$ cat src/rtl/i2c_target_regfile.sv
// Oversampled I2C target that maps bus transactions onto an external byte register file.
// A pointer byte selects the register; data writes and reads auto-increment the pointer.

module i2c_target_filter #(
    parameter int FILTER_LEN = 3
) (
    input  logic clk,
    input  logic rst,
    input  logic raw,
    output logic filt
);
    localparam int CW = (FILTER_LEN < 2) ? 1 : $clog2(FILTER_LEN);
    localparam logic [CW-1:0] RELOAD = CW'(FILTER_LEN - 1);

    logic [1:0]    sync;
    logic [CW-1:0] cnt;

    // Down-counter reloads whenever the synchronised input agrees with the filtered value.
    always_ff @(posedge clk or posedge rst) begin
        if (rst) begin
            sync <= 2'b11;
            filt <= 1'b1;
            cnt  <= RELOAD;
        end else begin
            sync <= {sync[0], raw};
            if (sync[1] == filt) begin
                cnt <= RELOAD;
            end else if (cnt == '0) begin
                filt <= sync[1];
                cnt  <= RELOAD;
            end else begin
                cnt <= cnt - 1'b1;
            end
        end
    end
endmodule

// state     | meaning
// IDLE      | bus free, waiting for START
// ADDR      | shifting in the address byte
// ADDR_ACK  | driving ACK for a matched address
// PTR       | shifting in the pointer byte
// PTR_ACK   | driving ACK for a valid pointer
// WDATA     | shifting in a data byte to write
// WDATA_ACK | driving ACK for a written byte
// RDATA     | shifting out the byte at rd_addr
// RDATA_ACK | sampling the controller's ACK/NACK
// IGNORE    | not addressed, waiting for START/STOP
module i2c_target_regfile #(
    parameter logic [6:0] ADDRESS    = 7'h42,
    parameter int         NUM_REGS   = 8,
    parameter int         FILTER_LEN = 3,
    localparam int        PW         = $clog2(NUM_REGS)
) (
    input  logic          clk,
    input  logic          rst,
    input  logic          scl_i,
    input  logic          sda_i,
    output logic          sda_oe,
    output logic          wr_en,
    output logic [PW-1:0] wr_addr,
    output logic [7:0]    wr_data,
    output logic [PW-1:0] rd_addr,
    input  logic [7:0]    rd_data,
    output logic          busy,
    output logic [PW-1:0] ptr
);
    typedef enum logic [3:0] {
        IDLE, ADDR, ADDR_ACK, PTR, PTR_ACK, WDATA, WDATA_ACK, RDATA, RDATA_ACK, IGNORE
    } state_t;

    localparam logic [8:0] NREGS = 9'(NUM_REGS);

    state_t     state;
    logic [3:0] bit_cnt;
    logic [7:0] sr;
    logic       rw;
    logic       ack_rx;
    logic       scl_f, sda_f, scl_d, sda_d;
    logic       scl_rise, scl_fall, start_det, stop_det;

    i2c_target_filter #(.FILTER_LEN(FILTER_LEN)) u_scl_filt (
        .clk(clk), .rst(rst), .raw(scl_i), .filt(scl_f)
    );
    i2c_target_filter #(.FILTER_LEN(FILTER_LEN)) u_sda_filt (
        .clk(clk), .rst(rst), .raw(sda_i), .filt(sda_f)
    );

    always_ff @(posedge clk or posedge rst) begin
        if (rst) begin
            scl_d <= 1'b1;
            sda_d <= 1'b1;
        end else begin
            scl_d <= scl_f;
            sda_d <= sda_f;
        end
    end

    assign scl_rise  = scl_f & ~scl_d;
    assign scl_fall  = ~scl_f & scl_d;
    assign start_det = ~sda_f & sda_d & scl_f;
    assign stop_det  = sda_f & ~sda_d & scl_f;

    function automatic logic [PW-1:0] ptr_inc(input logic [PW-1:0] p);
        return (p == PW'(NUM_REGS - 1)) ? '0 : p + 1'b1;
    endfunction

    always_ff @(posedge clk or posedge rst) begin
        if (rst) begin
            state   <= IDLE;
            bit_cnt <= '0;
            sr      <= '0;
            rw      <= 1'b0;
            ack_rx  <= 1'b0;
            sda_oe  <= 1'b0;
            wr_en   <= 1'b0;
            wr_addr <= '0;
            wr_data <= '0;
            rd_addr <= '0;
            busy    <= 1'b0;
            ptr     <= '0;
        end else begin
            wr_en <= 1'b0;
            if (start_det) begin
                state   <= ADDR;
                bit_cnt <= '0;
                sda_oe  <= 1'b0;
                busy    <= 1'b0;
            end else if (stop_det) begin
                state   <= IDLE;
                bit_cnt <= '0;
                sda_oe  <= 1'b0;
                busy    <= 1'b0;
            end else begin
                case (state)
                    ADDR: begin
                        if (scl_rise) begin
                            sr      <= {sr[6:0], sda_f};
                            bit_cnt <= bit_cnt + 4'd1;
                        end else if (scl_fall && bit_cnt == 4'd8) begin
                            bit_cnt <= '0;
                            if (sr[7:1] == ADDRESS) begin
                                sda_oe <= 1'b1;
                                busy   <= 1'b1;
                                rw     <= sr[0];
                                state  <= ADDR_ACK;
                            end else begin
                                state <= IGNORE;
                            end
                        end
                    end
                    PTR: begin
                        if (scl_rise) begin
                            sr      <= {sr[6:0], sda_f};
                            bit_cnt <= bit_cnt + 4'd1;
                        end else if (scl_fall && bit_cnt == 4'd8) begin
                            bit_cnt <= '0;
                            if ({1'b0, sr} < NREGS) begin
                                ptr     <= sr[PW-1:0];
                                rd_addr <= sr[PW-1:0];
                                sda_oe  <= 1'b1;
                                state   <= PTR_ACK;
                            end else begin
                                state <= IGNORE;
                            end
                        end
                    end
                    WDATA: begin
                        if (scl_rise) begin
                            sr      <= {sr[6:0], sda_f};
                            bit_cnt <= bit_cnt + 4'd1;
                            if (bit_cnt == 4'd7) begin
                                wr_en   <= 1'b1;
                                wr_addr <= ptr;
                                wr_data <= {sr[6:0], sda_f};
                            end
                        end else if (scl_fall && bit_cnt == 4'd8) begin
                            bit_cnt <= '0;
                            sda_oe  <= 1'b1;
                            state   <= WDATA_ACK;
                        end
                    end
                    ADDR_ACK: begin
                        if (scl_fall) begin
                            if (rw) begin
                                sr      <= rd_data;
                                sda_oe  <= ~rd_data[7];
                                bit_cnt <= '0;
                                state   <= RDATA;
                            end else begin
                                sda_oe <= 1'b0;
                                state  <= PTR;
                            end
                        end
                    end
                    PTR_ACK: begin
                        if (scl_fall) begin
                            sda_oe <= 1'b0;
                            state  <= WDATA;
                        end
                    end
                    WDATA_ACK: begin
                        if (scl_fall) begin
                            sda_oe  <= 1'b0;
                            ptr     <= ptr_inc(ptr);
                            rd_addr <= ptr_inc(ptr);
                            state   <= WDATA;
                        end
                    end
                    RDATA: begin
                        if (scl_rise) begin
                            bit_cnt <= bit_cnt + 4'd1;
                        end else if (scl_fall) begin
                            if (bit_cnt == 4'd8) begin
                                bit_cnt <= '0;
                                sda_oe  <= 1'b0;
                                state   <= RDATA_ACK;
                            end else begin
                                sda_oe <= ~sr[6];
                                sr     <= {sr[6:0], 1'b0};
                            end
                        end
                    end
                    RDATA_ACK: begin
                        // Advance on the ACK rise so rd_data has settled before the next load.
                        if (scl_rise) begin
                            ack_rx  <= ~sda_f;
                            ptr     <= ptr_inc(ptr);
                            rd_addr <= ptr_inc(ptr);
                        end else if (scl_fall) begin
                            if (ack_rx) begin
                                sr      <= rd_data;
                                sda_oe  <= ~rd_data[7];
                                bit_cnt <= '0;
                                state   <= RDATA;
                            end else begin
                                state <= IGNORE;
                            end
                        end
                    end
                    default: begin
                        sda_oe <= 1'b0;
                    end
                endcase
            end
        end
    end
endmodule

$ cat config.mk
export PLATFORM = ihp-sg13g2
export DESIGN_NAME = i2c_target_regfile
export DESIGN_NICKNAME = d
export VERILOG_FILES = /design/src/rtl/i2c_target_regfile.sv
export SDC_FILE = /design/constraint.sdc
export NUM_CORES = 1
export LEC_CHECK = 0
export ABC_AREA = 1
export BUFFER_PORTS_ARGS = -buffer_cell sg13g2_buf_2
export CORE_ASPECT_RATIO = 0.7
export CORE_MARGIN = 22
export CORE_UTILIZATION = 35
export CTS_CLUSTER_DIAMETER = 120
export DETAILED_ROUTE_END_ITERATION = 8
export GPL_TIMING_DRIVEN = 1
export SLEW_MARGIN = 20
export SYNTH_ARGS = -nofsm -noshare
export SYNTH_HDL_FRONTEND = slang
export SYNTH_SLANG_ARGS = --single-unit
$ cat constraint.sdc
create_clock -name clk -period 1.6 [get_ports clk]
set_input_delay 0.08 -clock clk [delete_from_list [all_inputs] [get_ports clk]]
set_output_delay 0.08 -clock clk [all_outputs]
set_load 0.005 [all_outputs]
# After elaboration in Yosys (flattened, before gate mapping)
# Index checks and enable logic that the tools add are counted.
# classes
n_addsub,4
order_cmp,1
n_eq_ne,49
n_mux,82
n_bitwise,17
reduce_logical,23
# op_table
op,count
2-to-1 mux 4 bit,30
2-to-1 mux 8 bit,9
!= test 4 bit (second input constant),16
one-hot mux 8 bit (4 select lines),1
one-hot mux 4 bit (7 select lines),1
2-to-1 mux 1 bit,27
!= test 2 bit (second input constant),13
2-to-1 mux 3 bit,7
== test 4 x 3 -> 1 bit (second input constant),5
one-hot mux 4 bit (4 select lines),1
AND reduction 15 bit,1
AND reduction 14 bit,1
AND reduction 12 bit,1
nonzero test 3 bit,4
inverter 1 bit,11
!= test 5 bit (second input constant),2
one-hot mux 3 bit (3 select lines),1
AND reduction 9 bit,1
nonzero test 9 bit,1
== test 4 x 2 -> 1 bit (second input constant),2
== test 4 bit (second input constant),2
< comparator 8 x 4 -> 1 bit (second input constant),1
2-to-1 mux 2 bit,4
AND reduction 4 bit,2
23 further kinds,32
# totals
regBits,47
input_bits,12
out_inout_bits,20
elab_cells,195

# Logic depth before layout (Yosys ltp)
# Gate-level depths: netlist of the first run.
# depth
ltp_word,8
ltp_mapped,11
depth_no_buf,11

# Modules after synthesis
# From an unflattened synthesis of the first run, not the netlist that was laid out.
# unflattened
hier_cells,320
area_unflattened_um2,4554.1
# by_module_without_submodules
module,instances,cells_per_inst,area_each_um2
i2c_target_regfile,1,284,3857.4
i2c_target_filter,2,18,348.4

# Worst setup path before layout of the first run
# Ideal clock, no wire load.
# synth_path
path_type,reg2reg
from,register u_sda_filt.filt
to,register sr[0]
setup_time_ns,0.120
arrival_time_ns,1.100
required_time_ns,1.480
setup_slack_ns,0.380
stages_incl_launch_ff,9
n_path_buf,1
period_less_slack_ns,1.220
path_cell_list,dfrbpq_1 -> nor2b_2 -> o21ai_1 -> buf_4 -> inv_8 -> nor4_2 -> nand2_2 -> nand2_1 -> nand2_1
# synth_between
elab_chain_len,5
elab_cells_between_ends,10
# synth_rtl
item,line_no,text
from (decl),10,output logic filt
from (signal assigned),29,filt <= sync[1];
inverter 1 bit,101,assign start_det = ~sda_f & sda_d & scl_f;
AND 1 bit (2 in a row),101,
inverter 1 bit (no source line),--,
AND reduction 12 bit (no source line),--,
to (signal assigned),138,"sr <= {sr[6:0], sda_f};"
to (signal assigned),154,"sr <= {sr[6:0], sda_f};"
to (signal assigned),170,"sr <= {sr[6:0], sda_f};"
to (decl),76,logic [7:0] sr;
# Several ways; a longest one is shown, not always the timed one. The select of a mux whose other input is x is not followed.
# A chain may end at the register's enable or synchronous reset.

# Worst setup path in the final report of the first run
# layout_path
from,register u_scl_filt.filt
to,register wr_data[0]
# layout_between
elab_chain_len,3
elab_cells_between_ends,6
# layout_rtl
item,line_no,text
from (decl),10,
from (signal assigned),29,
AND 1 bit (on tied branches),"102, 101",
inverter 1 bit (no source line),--,
AND reduction 5 bit (no source line) (*),--,
to (signal assigned),175,"wr_data <= {sr[6:0], sda_f};"
to (decl),62,"output logic [7:0] wr_data,"
# Every way passes the cells marked *; elsewhere a longest branch is shown, timed or not.

==> results of run 1 <==
## sequential cells by signal, summed over array words and instances (netlist names)
register,flops
scl_d,1
u_sda_filt.sync,2
u_scl_filt.cnt,2
ack_rx,1
ptr,3
sr,8
state,4
wr_en,1
sda_oe,1
wr_data,8
u_scl_filt.filt,1
busy,1
sda_d,1
u_scl_filt.sync,2
bit_cnt,4
rw,1
u_sda_filt.filt,1
u_sda_filt.cnt,2
wr_addr,3
## stage by stage
stage | setup slack, ns | power, W | hold WS, ns
after floorplan | 0.380 | 0.00329 | 0.131
after global placement | 0.146 | 0.00370 | 0.184
after detailed placement | 0.126 | 0.00371 | 0.184
after CTS | 0.103 | 0.00420 | 0.0860
after global routing | 0.0476 | 0.00447 | 0.101
final | 0.159 | 0.00420 | 0.103
## layer usage
metal   vias to the layer above  routed length (um)  share of wire
Metal3                       47                4390           0.51
Metal2                      991                3970           0.46
Metal4                        0                 213          0.025
Metal1                     1187                   -              -
Metal5                        -                   0              0
## cell usage in the layout, fill, tap and decap left out
cell type | synthesis | layout
nor2b_2 | 1 | 1
a21oi_1 | 17 | 17
inv_8 | 1 | 1
nand2_1 | 88 | 88
nor3_1 | 9 | 9
mux2_1 | 3 | 3
dlygate4sd3_1 | 0 | 2
inv_1 | 30 | 31
buf_4 | 1 | 10
buf_2 | 4 | 33
nand3b_1 | 1 | 1
xnor2_1 | 4 | 4
nand2b_1 | 1 | 1
o21ai_1 | 25 | 25
nor4_1 | 1 | 1
nand4_1 | 2 | 2
nand2_2 | 3 | 3
buf_1 | 4 | 24
nor2_1 | 42 | 42
nor4_2 | 1 | 1
nand3_1 | 24 | 24
nor2_2 | 3 | 3
nor2b_1 | 3 | 3
a21oi_2 | 2 | 2
inv_4 | 3 | 3
dfrbpq_1 | 47 | 47
and2_1 | 1 | 1
## critical path, cell delays in order (launching register included)
cell      delay, ns
dfrbpq_1       0.23
nor2_1         0.23
nand3b_1       0.23
inv_1          0.08
nand4_1        0.15
buf_4          0.14
buf_1          0.14
o21ai_1        0.11
## kinds of logic (layout without fill, tap and decap cells)
logic type,count (synthesis),count (layout),share of synthesized area
DFF,47,47,0.503
muxes,3,3,0.0119
and+or+nand+nor,180,180,0.313
AOI/OAI and AO/OA,44,44,0.0896
buffers and inverters,44,104,0.0694
xor gates and xnor gates,4,4,0.0127
## where the power goes
group          total [W]  switching [W]  internal, W
sequential       0.00221       0.000184      0.00203
combinational    0.00152       0.000968     0.000548
clock           0.000468       0.000259     0.000209
total            0.00420        0.00141      0.00279
## area by class of cell
type | instances | area [um2] | area share
Clock buffer | 9 | 131 | 0.0255
Sequential cell | 47 | 2300 | 0.449
Timing Repair Buffer | 60 | 521 | 0.102
Multi-Input combinational cell | 231 | 1960 | 0.381
Inverter | 34 | 214 | 0.0417
Clock inverter | 1 | 5.44 | 0.00106
## repair_timing
item / 4_1_cts / 5_1_grt
setup buffers: 0 / 4
hold buffers: 2 / 0
setup endpoints to repair: 0 / 12
endpoints found under the hold margin: 2 / 0
## worst paths after layout
path,from,to,cells after the start
max in group asynchronous,rst,state[1],4
worst max-delay path,u_scl_filt.filt,wr_data[0],7
worst min-delay path,rd_data[1],sr[1],5
worst min register to register,u_scl_filt.sync[0],u_scl_filt.sync[1],0
worst max register to register,u_scl_filt.filt,wr_data[0],7
min in group asynchronous,rst,u_scl_filt.sync[1],2
==> results.ini, run 1 <==
[die]
fp.dieH_um=140
die_x_um=181
initial_utilization=0.355
die-area_um2=25200
top_level_ports=32
taps=0
core_area_um2=12900
core.rowCount=25

[timing]
hold_viol_final=0
fanout_violations=0
fin_skew_ns=0.0135
setup_viol=0
tightest_slew_ns=0.245
period_share=0.901
relSlewSlack=0.902
drv_slew=0
clock.fmax_mhz=694
rsz0062_at_grt=no
layout_min_cycle_time_ns=1.44
final.setup.tns_ns=0

[synth]
synthFlopType=dfrbpq_1
syn_area_um2=4580
ys_types=27
yosys_warnings=1
synth_nets=334
synth_most_common_cell=nand2_1
yosysSeqAreaShare=0.503
synth_top_cell_by_area=dfrbpq_1
netlist_top_cells_count=nand2_1 (88), dfrbpq_1 (47), nor2_1 (42), inv_1 (30), o21ai_1 (25)
synth_top_area_share=0.503
synth_area_leaders=dfrbpq_1 (50%), nand2_1 (14%), nor2_1 (6.7%), o21ai_1 (5.0%), nand3_1 (4.8%)
ys_seq_elements=47
synth_cells=322
syn_area_per_cell_um2=14.2

[place]
dpl-instance-area_um2=4930
place_inst=366
finalWeightedCongestion=0.516
dpl.hpwl_um=6720
numPortBuffers=31

[power]
worst_ir_drop_vdd_v=0.0170
p_leak_nw=509
power_per_cell_area_nw_per_um2=819

[cells_and_area]
drive_gt1_frac=0.149
num-fill-cells=805
layout.nets=395
final_area_um2=5130
num_antenna_cells=0
final_util=0.398
final_cells=382
area_delta_synth_final_pct=12.1

[grt]
grt_usage=0.0464
metal2_usage=0.0997
top_usage_layer=Metal2
grt_use_metal4=0
use_metal3=0.0871
overflow=0
grt_pass1_vias=2291
antenna_found_initial=0
grt_max_degree=9
grt_pass1_wl_um=13400

[clock_network]
cts_sinks=47
clkLatencyLatePin_ns=0.24
cts_buffers=9
cts_tree=built
clk_pin_slew_ns=0.06
h-tree-depth=3
root_buffer=buf_4
cts_resized=0
clock_path_buffers=2

[status]
run_status=completed

[critical_path]
arrival_ns=1.54
cp-end-kind=flip-flop
cp-start-kind=flip-flop
rrSetupSlack_ns=0.16
cp.required_ns=1.70
worstSetupPathType=flip-flop to flip-flop
cp_max_fo=8

[flow_run]
drv_cap=0

[drt]
drc=0
ant_nets=0
viasPerCell=5.82
wirelength_um=8570
wl_per_cell_um=22.4
drt_pass1_iterations=4
drt-initial-drc-count=77
vias=2225

[min_path]
hold_path_class=input port to flip-flop

Power figures use the tool's default switching activity.
==> run 2: changes to the inputs <==
--- a/config.mk
+++ b/config.mk
@@ -10,6 +10,7 @@
 export CORE_ASPECT_RATIO = 0.7
 export CORE_MARGIN = 22
 export CORE_UTILIZATION = 35
+export CTS_BUF_LIST = sg13g2_buf_8
 export CTS_CLUSTER_DIAMETER = 120
 export DETAILED_ROUTE_END_ITERATION = 8
 export GPL_TIMING_DRIVEN = 1
==> results.ini, run 2 (same netlist as run 1, synthesis figures left out) <==
[drt]
drc=0  ; unchanged
wl_metal2_um=4010  ; was 3970 um
vias=2222  ; was 2225
viasPerCell=5.82  ; about the same
highest_layer=Metal5  ; was Metal4
wl_per_cell_um=22.3  ; was 22.4 um
drt_pass1_iterations=4  ; unchanged
metal3_wirelength_um=4340  ; was 4390 um
drt-initial-drc-count=77  ; unchanged
wirelength_um=8510  ; was 8570 um
ant_nets=0  ; unchanged
metal4_length_um=150  ; was 213 um

[grt]
grt_max_degree=9  ; unchanged
antenna_found_initial=0  ; unchanged
grt_pass1_wl_um=13300  ; was 13400 um
grt_pass1_vias=2302  ; was 2291
overflow=0  ; unchanged
grt_usage=0.0460  ; was 0.0464

[power]
fin_total_pwr_w=0.00444  ; was 0.00420 W
worst_ir_drop_vdd_v=0.0170  ; about the same
p_leak_nw=506  ; was 509 nW
power_per_cell_area_nw_per_um2=852  ; was 819 nW/um2

[die]
core_area_um2=12900  ; unchanged
die_x_um=181  ; unchanged
taps=0  ; unchanged
fp.dieH_um=140  ; unchanged
initial_utilization=0.355  ; unchanged
core.rowCount=25  ; unchanged
die-area_um2=25200  ; unchanged
top_level_ports=32  ; unchanged

[timing]
layout_min_cycle_time_ns=1.43  ; was 1.44 ns
drv_slew=0  ; unchanged
tightest_slew_ns=0.248  ; was 0.245 ns
fanout_violations=0  ; unchanged
final.setup.tns_ns=0  ; unchanged
relSlewSlack=0.901  ; was 0.902
period_share=0.893  ; was 0.901
setup_viol=0  ; unchanged
worst_slack_ns=0.171  ; was 0.159 ns
rsz0062_at_grt=no  ; unchanged
hold_viol_final=0  ; unchanged
clock.fmax_mhz=700  ; was 694 MHz
fin_skew_ns=0.00513  ; was 0.0135 ns

[critical_path]
worstPathCellList=nor2_1 -> nand3b_1 -> inv_1 -> nand4_1 -> buf_4 -> buf_1 -> o21ai_1  ; unchanged
cp-start-kind=flip-flop  ; unchanged
arrival_ns=1.47  ; was 1.54 ns
crit_start=u_scl_filt.filt  ; unchanged
slowest_delay_ns=0.23  ; about the same
cp_max_fo=8  ; unchanged
worstSetupPathType=flip-flop to flip-flop  ; unchanged
r2r_start=u_scl_filt.filt  ; unchanged
slowest_stage=nor2_1  ; was dfrbpq_1
cp-end-kind=flip-flop  ; unchanged
cp.required_ns=1.64  ; was 1.70 ns

[cells_and_area]
layout_common_cells=nand2_1 (88), dfrbpq_1 (47), nor2_1 (42)  ; unchanged
layout.nets=395  ; unchanged
drive_gt1_frac=0.149  ; unchanged
area_delta_synth_final_pct=13.9  ; was 12.1%
num_antenna_cells=0  ; unchanged
largestRegisters=sr x8, wr_data x8  ; unchanged
final_common_cell=nand2_1  ; unchanged
final_area_um2=5210  ; was 5130 um2
final_util=0.405  ; was 0.398

[clock_network]
cts_sinks=47  ; unchanged
clock_path_buffers=2  ; unchanged
clk_pin_slew_ns=0.03  ; was 0.06 ns
cts_buffers=9  ; unchanged
h-tree-depth=3  ; unchanged
root_buffer=buf_8  ; was buf_4
clkLatencyLatePin_ns=0.17  ; was 0.24 ns
cts_tree=built  ; unchanged

[status]
run_status=completed  ; unchanged

[place]
dp_slack_ns=0.126  ; unchanged
finalWeightedCongestion=0.516  ; unchanged
numPortBuffers=31  ; unchanged
dpl.hpwl_um=6720  ; unchanged
dpl-instance-area_um2=4930  ; unchanged

[flow_run]
drv_cap=0  ; unchanged

[min_path]
hold_path_class=input port to flip-flop  ; unchanged
hp-start=rd_data[1]  ; unchanged

==> run 2: changes by cell type in the layout (fill, tap and decap cells not counted) <==
| cell | change |
|---|---|
| buf_8 | +9 |
| buf_4 | -9 |
==> run 2: worst paths after layout <==
kind,end,slack [ns],depth (start not counted)
max,wr_data[0],0.17,7
min reg2reg,u_scl_filt.sync[1],0.19,0
min,sr[1],0.17,5
max reg2reg,wr_data[0],0.17,7
min in group asynchronous,u_scl_filt.sync[0],0.24,2
max in group asynchronous,wr_data[1],0.90,4
==> run 2: per-stage QoR <==
step | hold slack [ns] | std cells
after CTS | 0.160 | 378
after global placement | 0.184 | 366
after global routing | 0.180 | 382
after detailed placement | 0.184 | 366
after floorplan | 0.131 | 322
final | 0.175 | 382
==> run 2: routing by layer <==
layer,GRT usage,vias to the layer above
Metal1,-,1192
Metal2,0.0970,982
Metal3,0.0876,46
Metal4,0,2
Metal5,0,-
==> run 2: final cells by class <==
class | instances | area, um2
clock buffer | 9 | 212
clock inverter | 1 | 5.44
fill | 803 | 7670
inverter | 34 | 214
multi-input combinational | 231 | 1960
sequential | 47 | 2300
timing repair buffer | 60 | 521
==> run 2: repair_timing <==
item,in CTS,in global routing
hold buffers,2,0
endpoints found under the hold margin,2,0
setup buffers,0,4
endpoints found under the setup margin,0,12
gates resized for setup,0,0
==> run 2: power by group <==
group	switching, W	internal (W)
Combinational	0.000968	0.000548
Sequential	0.000183	0.00204
Clock	0.000289	0.000415
==> run 2: critical path: cells and delay by family (launching register included) <==
| family | cells | cell delay, ns |
|---|---|---|
| DFF | 1 | 0.22 |
| buffers and inverters | 3 | 0.36 |
| and+or+nand+nor | 3 | 0.60 |
| AOI/OAI and AO/OA | 1 | 0.11 |
==> run 3: changes to the inputs <==
--- a/config.mk
+++ b/config.mk
@@ -14,6 +14,7 @@
 export CTS_CLUSTER_DIAMETER = 120
 export DETAILED_ROUTE_END_ITERATION = 8
 export GPL_TIMING_DRIVEN = 1
+export REMOVE_ABC_BUFFERS = 1
 export SLEW_MARGIN = 20
 export SYNTH_ARGS = -nofsm -noshare
 export SYNTH_HDL_FRONTEND = slang
==> results.ini, run 3 (same netlist as run 1, synthesis figures left out) <==
[status]
run_status=completed  ; unchanged

[min_path]
hold_path_class=input port to flip-flop  ; unchanged
hp-start=rd_data[0]  ; was rd_data[1]

[drt]
drt_pass1_iterations=4  ; unchanged
wirelength_um=8450  ; was 8510 um
drc=0  ; unchanged
vias=2182  ; was 2222
viasPerCell=5.71  ; was 5.82
ant_nets=0  ; unchanged
drt-initial-drc-count=108  ; was 77
wl_per_cell_um=22.1  ; was 22.3 um

[cells_and_area]
layout.nets=395  ; unchanged
seq_area_um2=2300  ; unchanged
layout_common_cells=nand2_1 (88), dfrbpq_1 (47), nor2_1 (42)  ; unchanged
final_common_cell=nand2_1  ; unchanged
multi_input_area_um2=1960  ; unchanged
num_antenna_cells=0  ; unchanged
largestRegisters=sr x8, wr_data x8  ; unchanged
num-fill-cells=810  ; was 803
drive_gt1_frac=0.152  ; was 0.149
area_delta_synth_final_pct=13.8  ; was 13.9%

[clock_network]
cts_resized=0  ; unchanged
clkLatencyLatePin_ns=0.18  ; was 0.17 ns
clock_path_buffers=2  ; unchanged
clk_pin_slew_ns=0.03  ; about the same
h-tree-depth=3  ; unchanged
cts_buffers=9  ; unchanged
root_buffer=buf_8  ; unchanged
cts_sinks=47  ; unchanged
cts_tree=built  ; unchanged

[die]
core_area_um2=12900  ; unchanged
taps=0  ; unchanged
initial_utilization=0.355  ; unchanged
core.rowCount=25  ; unchanged
die_x_um=181  ; unchanged
fp.dieH_um=140  ; unchanged
die-area_um2=25200  ; unchanged
top_level_ports=32  ; unchanged

[critical_path]
cp.required_ns=1.66  ; was 1.64 ns
cp_max_fo=8  ; unchanged
r2r_start=state[2]  ; was u_scl_filt.filt
worstSetupPathType=flip-flop to flip-flop  ; unchanged
cp-start-kind=flip-flop  ; unchanged
arrival_ns=1.56  ; was 1.47 ns
crit_start=state[2]  ; was u_scl_filt.filt
cp-end-kind=flip-flop  ; unchanged

[flow_run]
drv_cap=0  ; unchanged

[place]
numPortBuffers=31  ; unchanged
finalWeightedCongestion=0.521  ; was 0.516
dpl.hpwl_um=6700  ; was 6720 um

[timing]
final.setup.tns_ns=0  ; unchanged
period_share=0.936  ; was 0.893
drv_slew=0  ; unchanged
fin_skew_ns=0.00417  ; was 0.00513 ns
relSlewSlack=0.880  ; was 0.901
setup_viol=0  ; unchanged
clock.fmax_mhz=667  ; was 700 MHz
hold_viol_final=0  ; unchanged
fanout_violations=0  ; unchanged
tightest_slew_ns=0.300  ; was 0.248 ns
layout_min_cycle_time_ns=1.50  ; was 1.43 ns

[grt]
grt_usage=0.0461  ; was 0.0460
overflow=0  ; unchanged
grt_max_degree=9  ; unchanged
grt_pass1_wl_um=13300  ; unchanged
antenna_found_initial=0  ; unchanged
grt_pass1_vias=2252  ; was 2302
grt_use_metal4=0  ; unchanged
top_usage_layer=Metal2  ; unchanged
metal2_usage=0.0938  ; was 0.0970
use_metal3=0.0905  ; was 0.0876

[power]
p_leak_nw=505  ; was 506 nW
fin_total_pwr_w=0.00442  ; was 0.00444 W
power_per_cell_area_nw_per_um2=849  ; was 852 nW/um2
worst_ir_drop_vdd_v=0.0133  ; was 0.0170 V

[run 3: cell type report]
class / instances / share of cell area
inverter: 34 / 0.0411
clock buffer: 9 / 0.0408
sequential: 47 / 0.442
multi-input combinational: 231 / 0.376
clock inverter: 1 / 0.00105
timing repair buffer: 60 / 0.0993
[run 3: worst paths after layout]
check | end | slack [ns] | cells after the start
max | sr[4] | 0.10 | 9
min | sr[0] | 0.17 | 5
max reg2reg | sr[4] | 0.10 | 9
min reg2reg | u_scl_filt.sync[1] | 0.19 | 0
max in group asynchronous | state[1] | 0.92 | 4
min in group asynchronous | wr_data[3] | 0.23 | 2
[run 3: critical path, stage by stage (launching register included)]
cell	delay [ns]
dfrbpq_1	0.25
nor2_1	0.15
nand3_1	0.31
nand2_1	0.09
a21oi_1	0.07
nor2b_1	0.08
buf_1	0.14
buf_1	0.15
nand3_1	0.10
nand2_1	0.05
[run 3: report_power, final]
part / internal (W) / switching (W)
Clock: 0.000415 / 0.000296
Combinational: 0.000546 / 0.000936
Sequential: 0.00204 / 0.000191
[run 3: through the flow]
stage	setup WS [ns]	utilization	instances	hold WS, ns	area (um2)
final	0.102	0.404	382	0.171	5210
after global routing	-0.0161	0.404	382	0.169	5210
after CTS	0.116	0.403	380	0.160	5190
after detailed placement	0.134	0.384	368	0.184	4940
after global placement	0.121	0.384	368	0.185	4940
after floorplan	0.136	-	312	0.131	4470
[run 3: timing repair]
item | 4_1_cts | 5_1_grt
setup buffers | 0 | 2
hold buffers | 2 | 0
endpoints found under the hold margin | 2 | 0
setup endpoints to repair | 0 | 5
[run 3: per-layer routing]
metal | wire [um] | share of wire | vias to the layer above
Metal1 | - | - | 1191
Metal4 | 78 | 0.0092 | 0
Metal5 | 0 | 0 | -
Metal2 | 3960 | 0.47 | 961
Metal3 | 4420 | 0.52 | 30
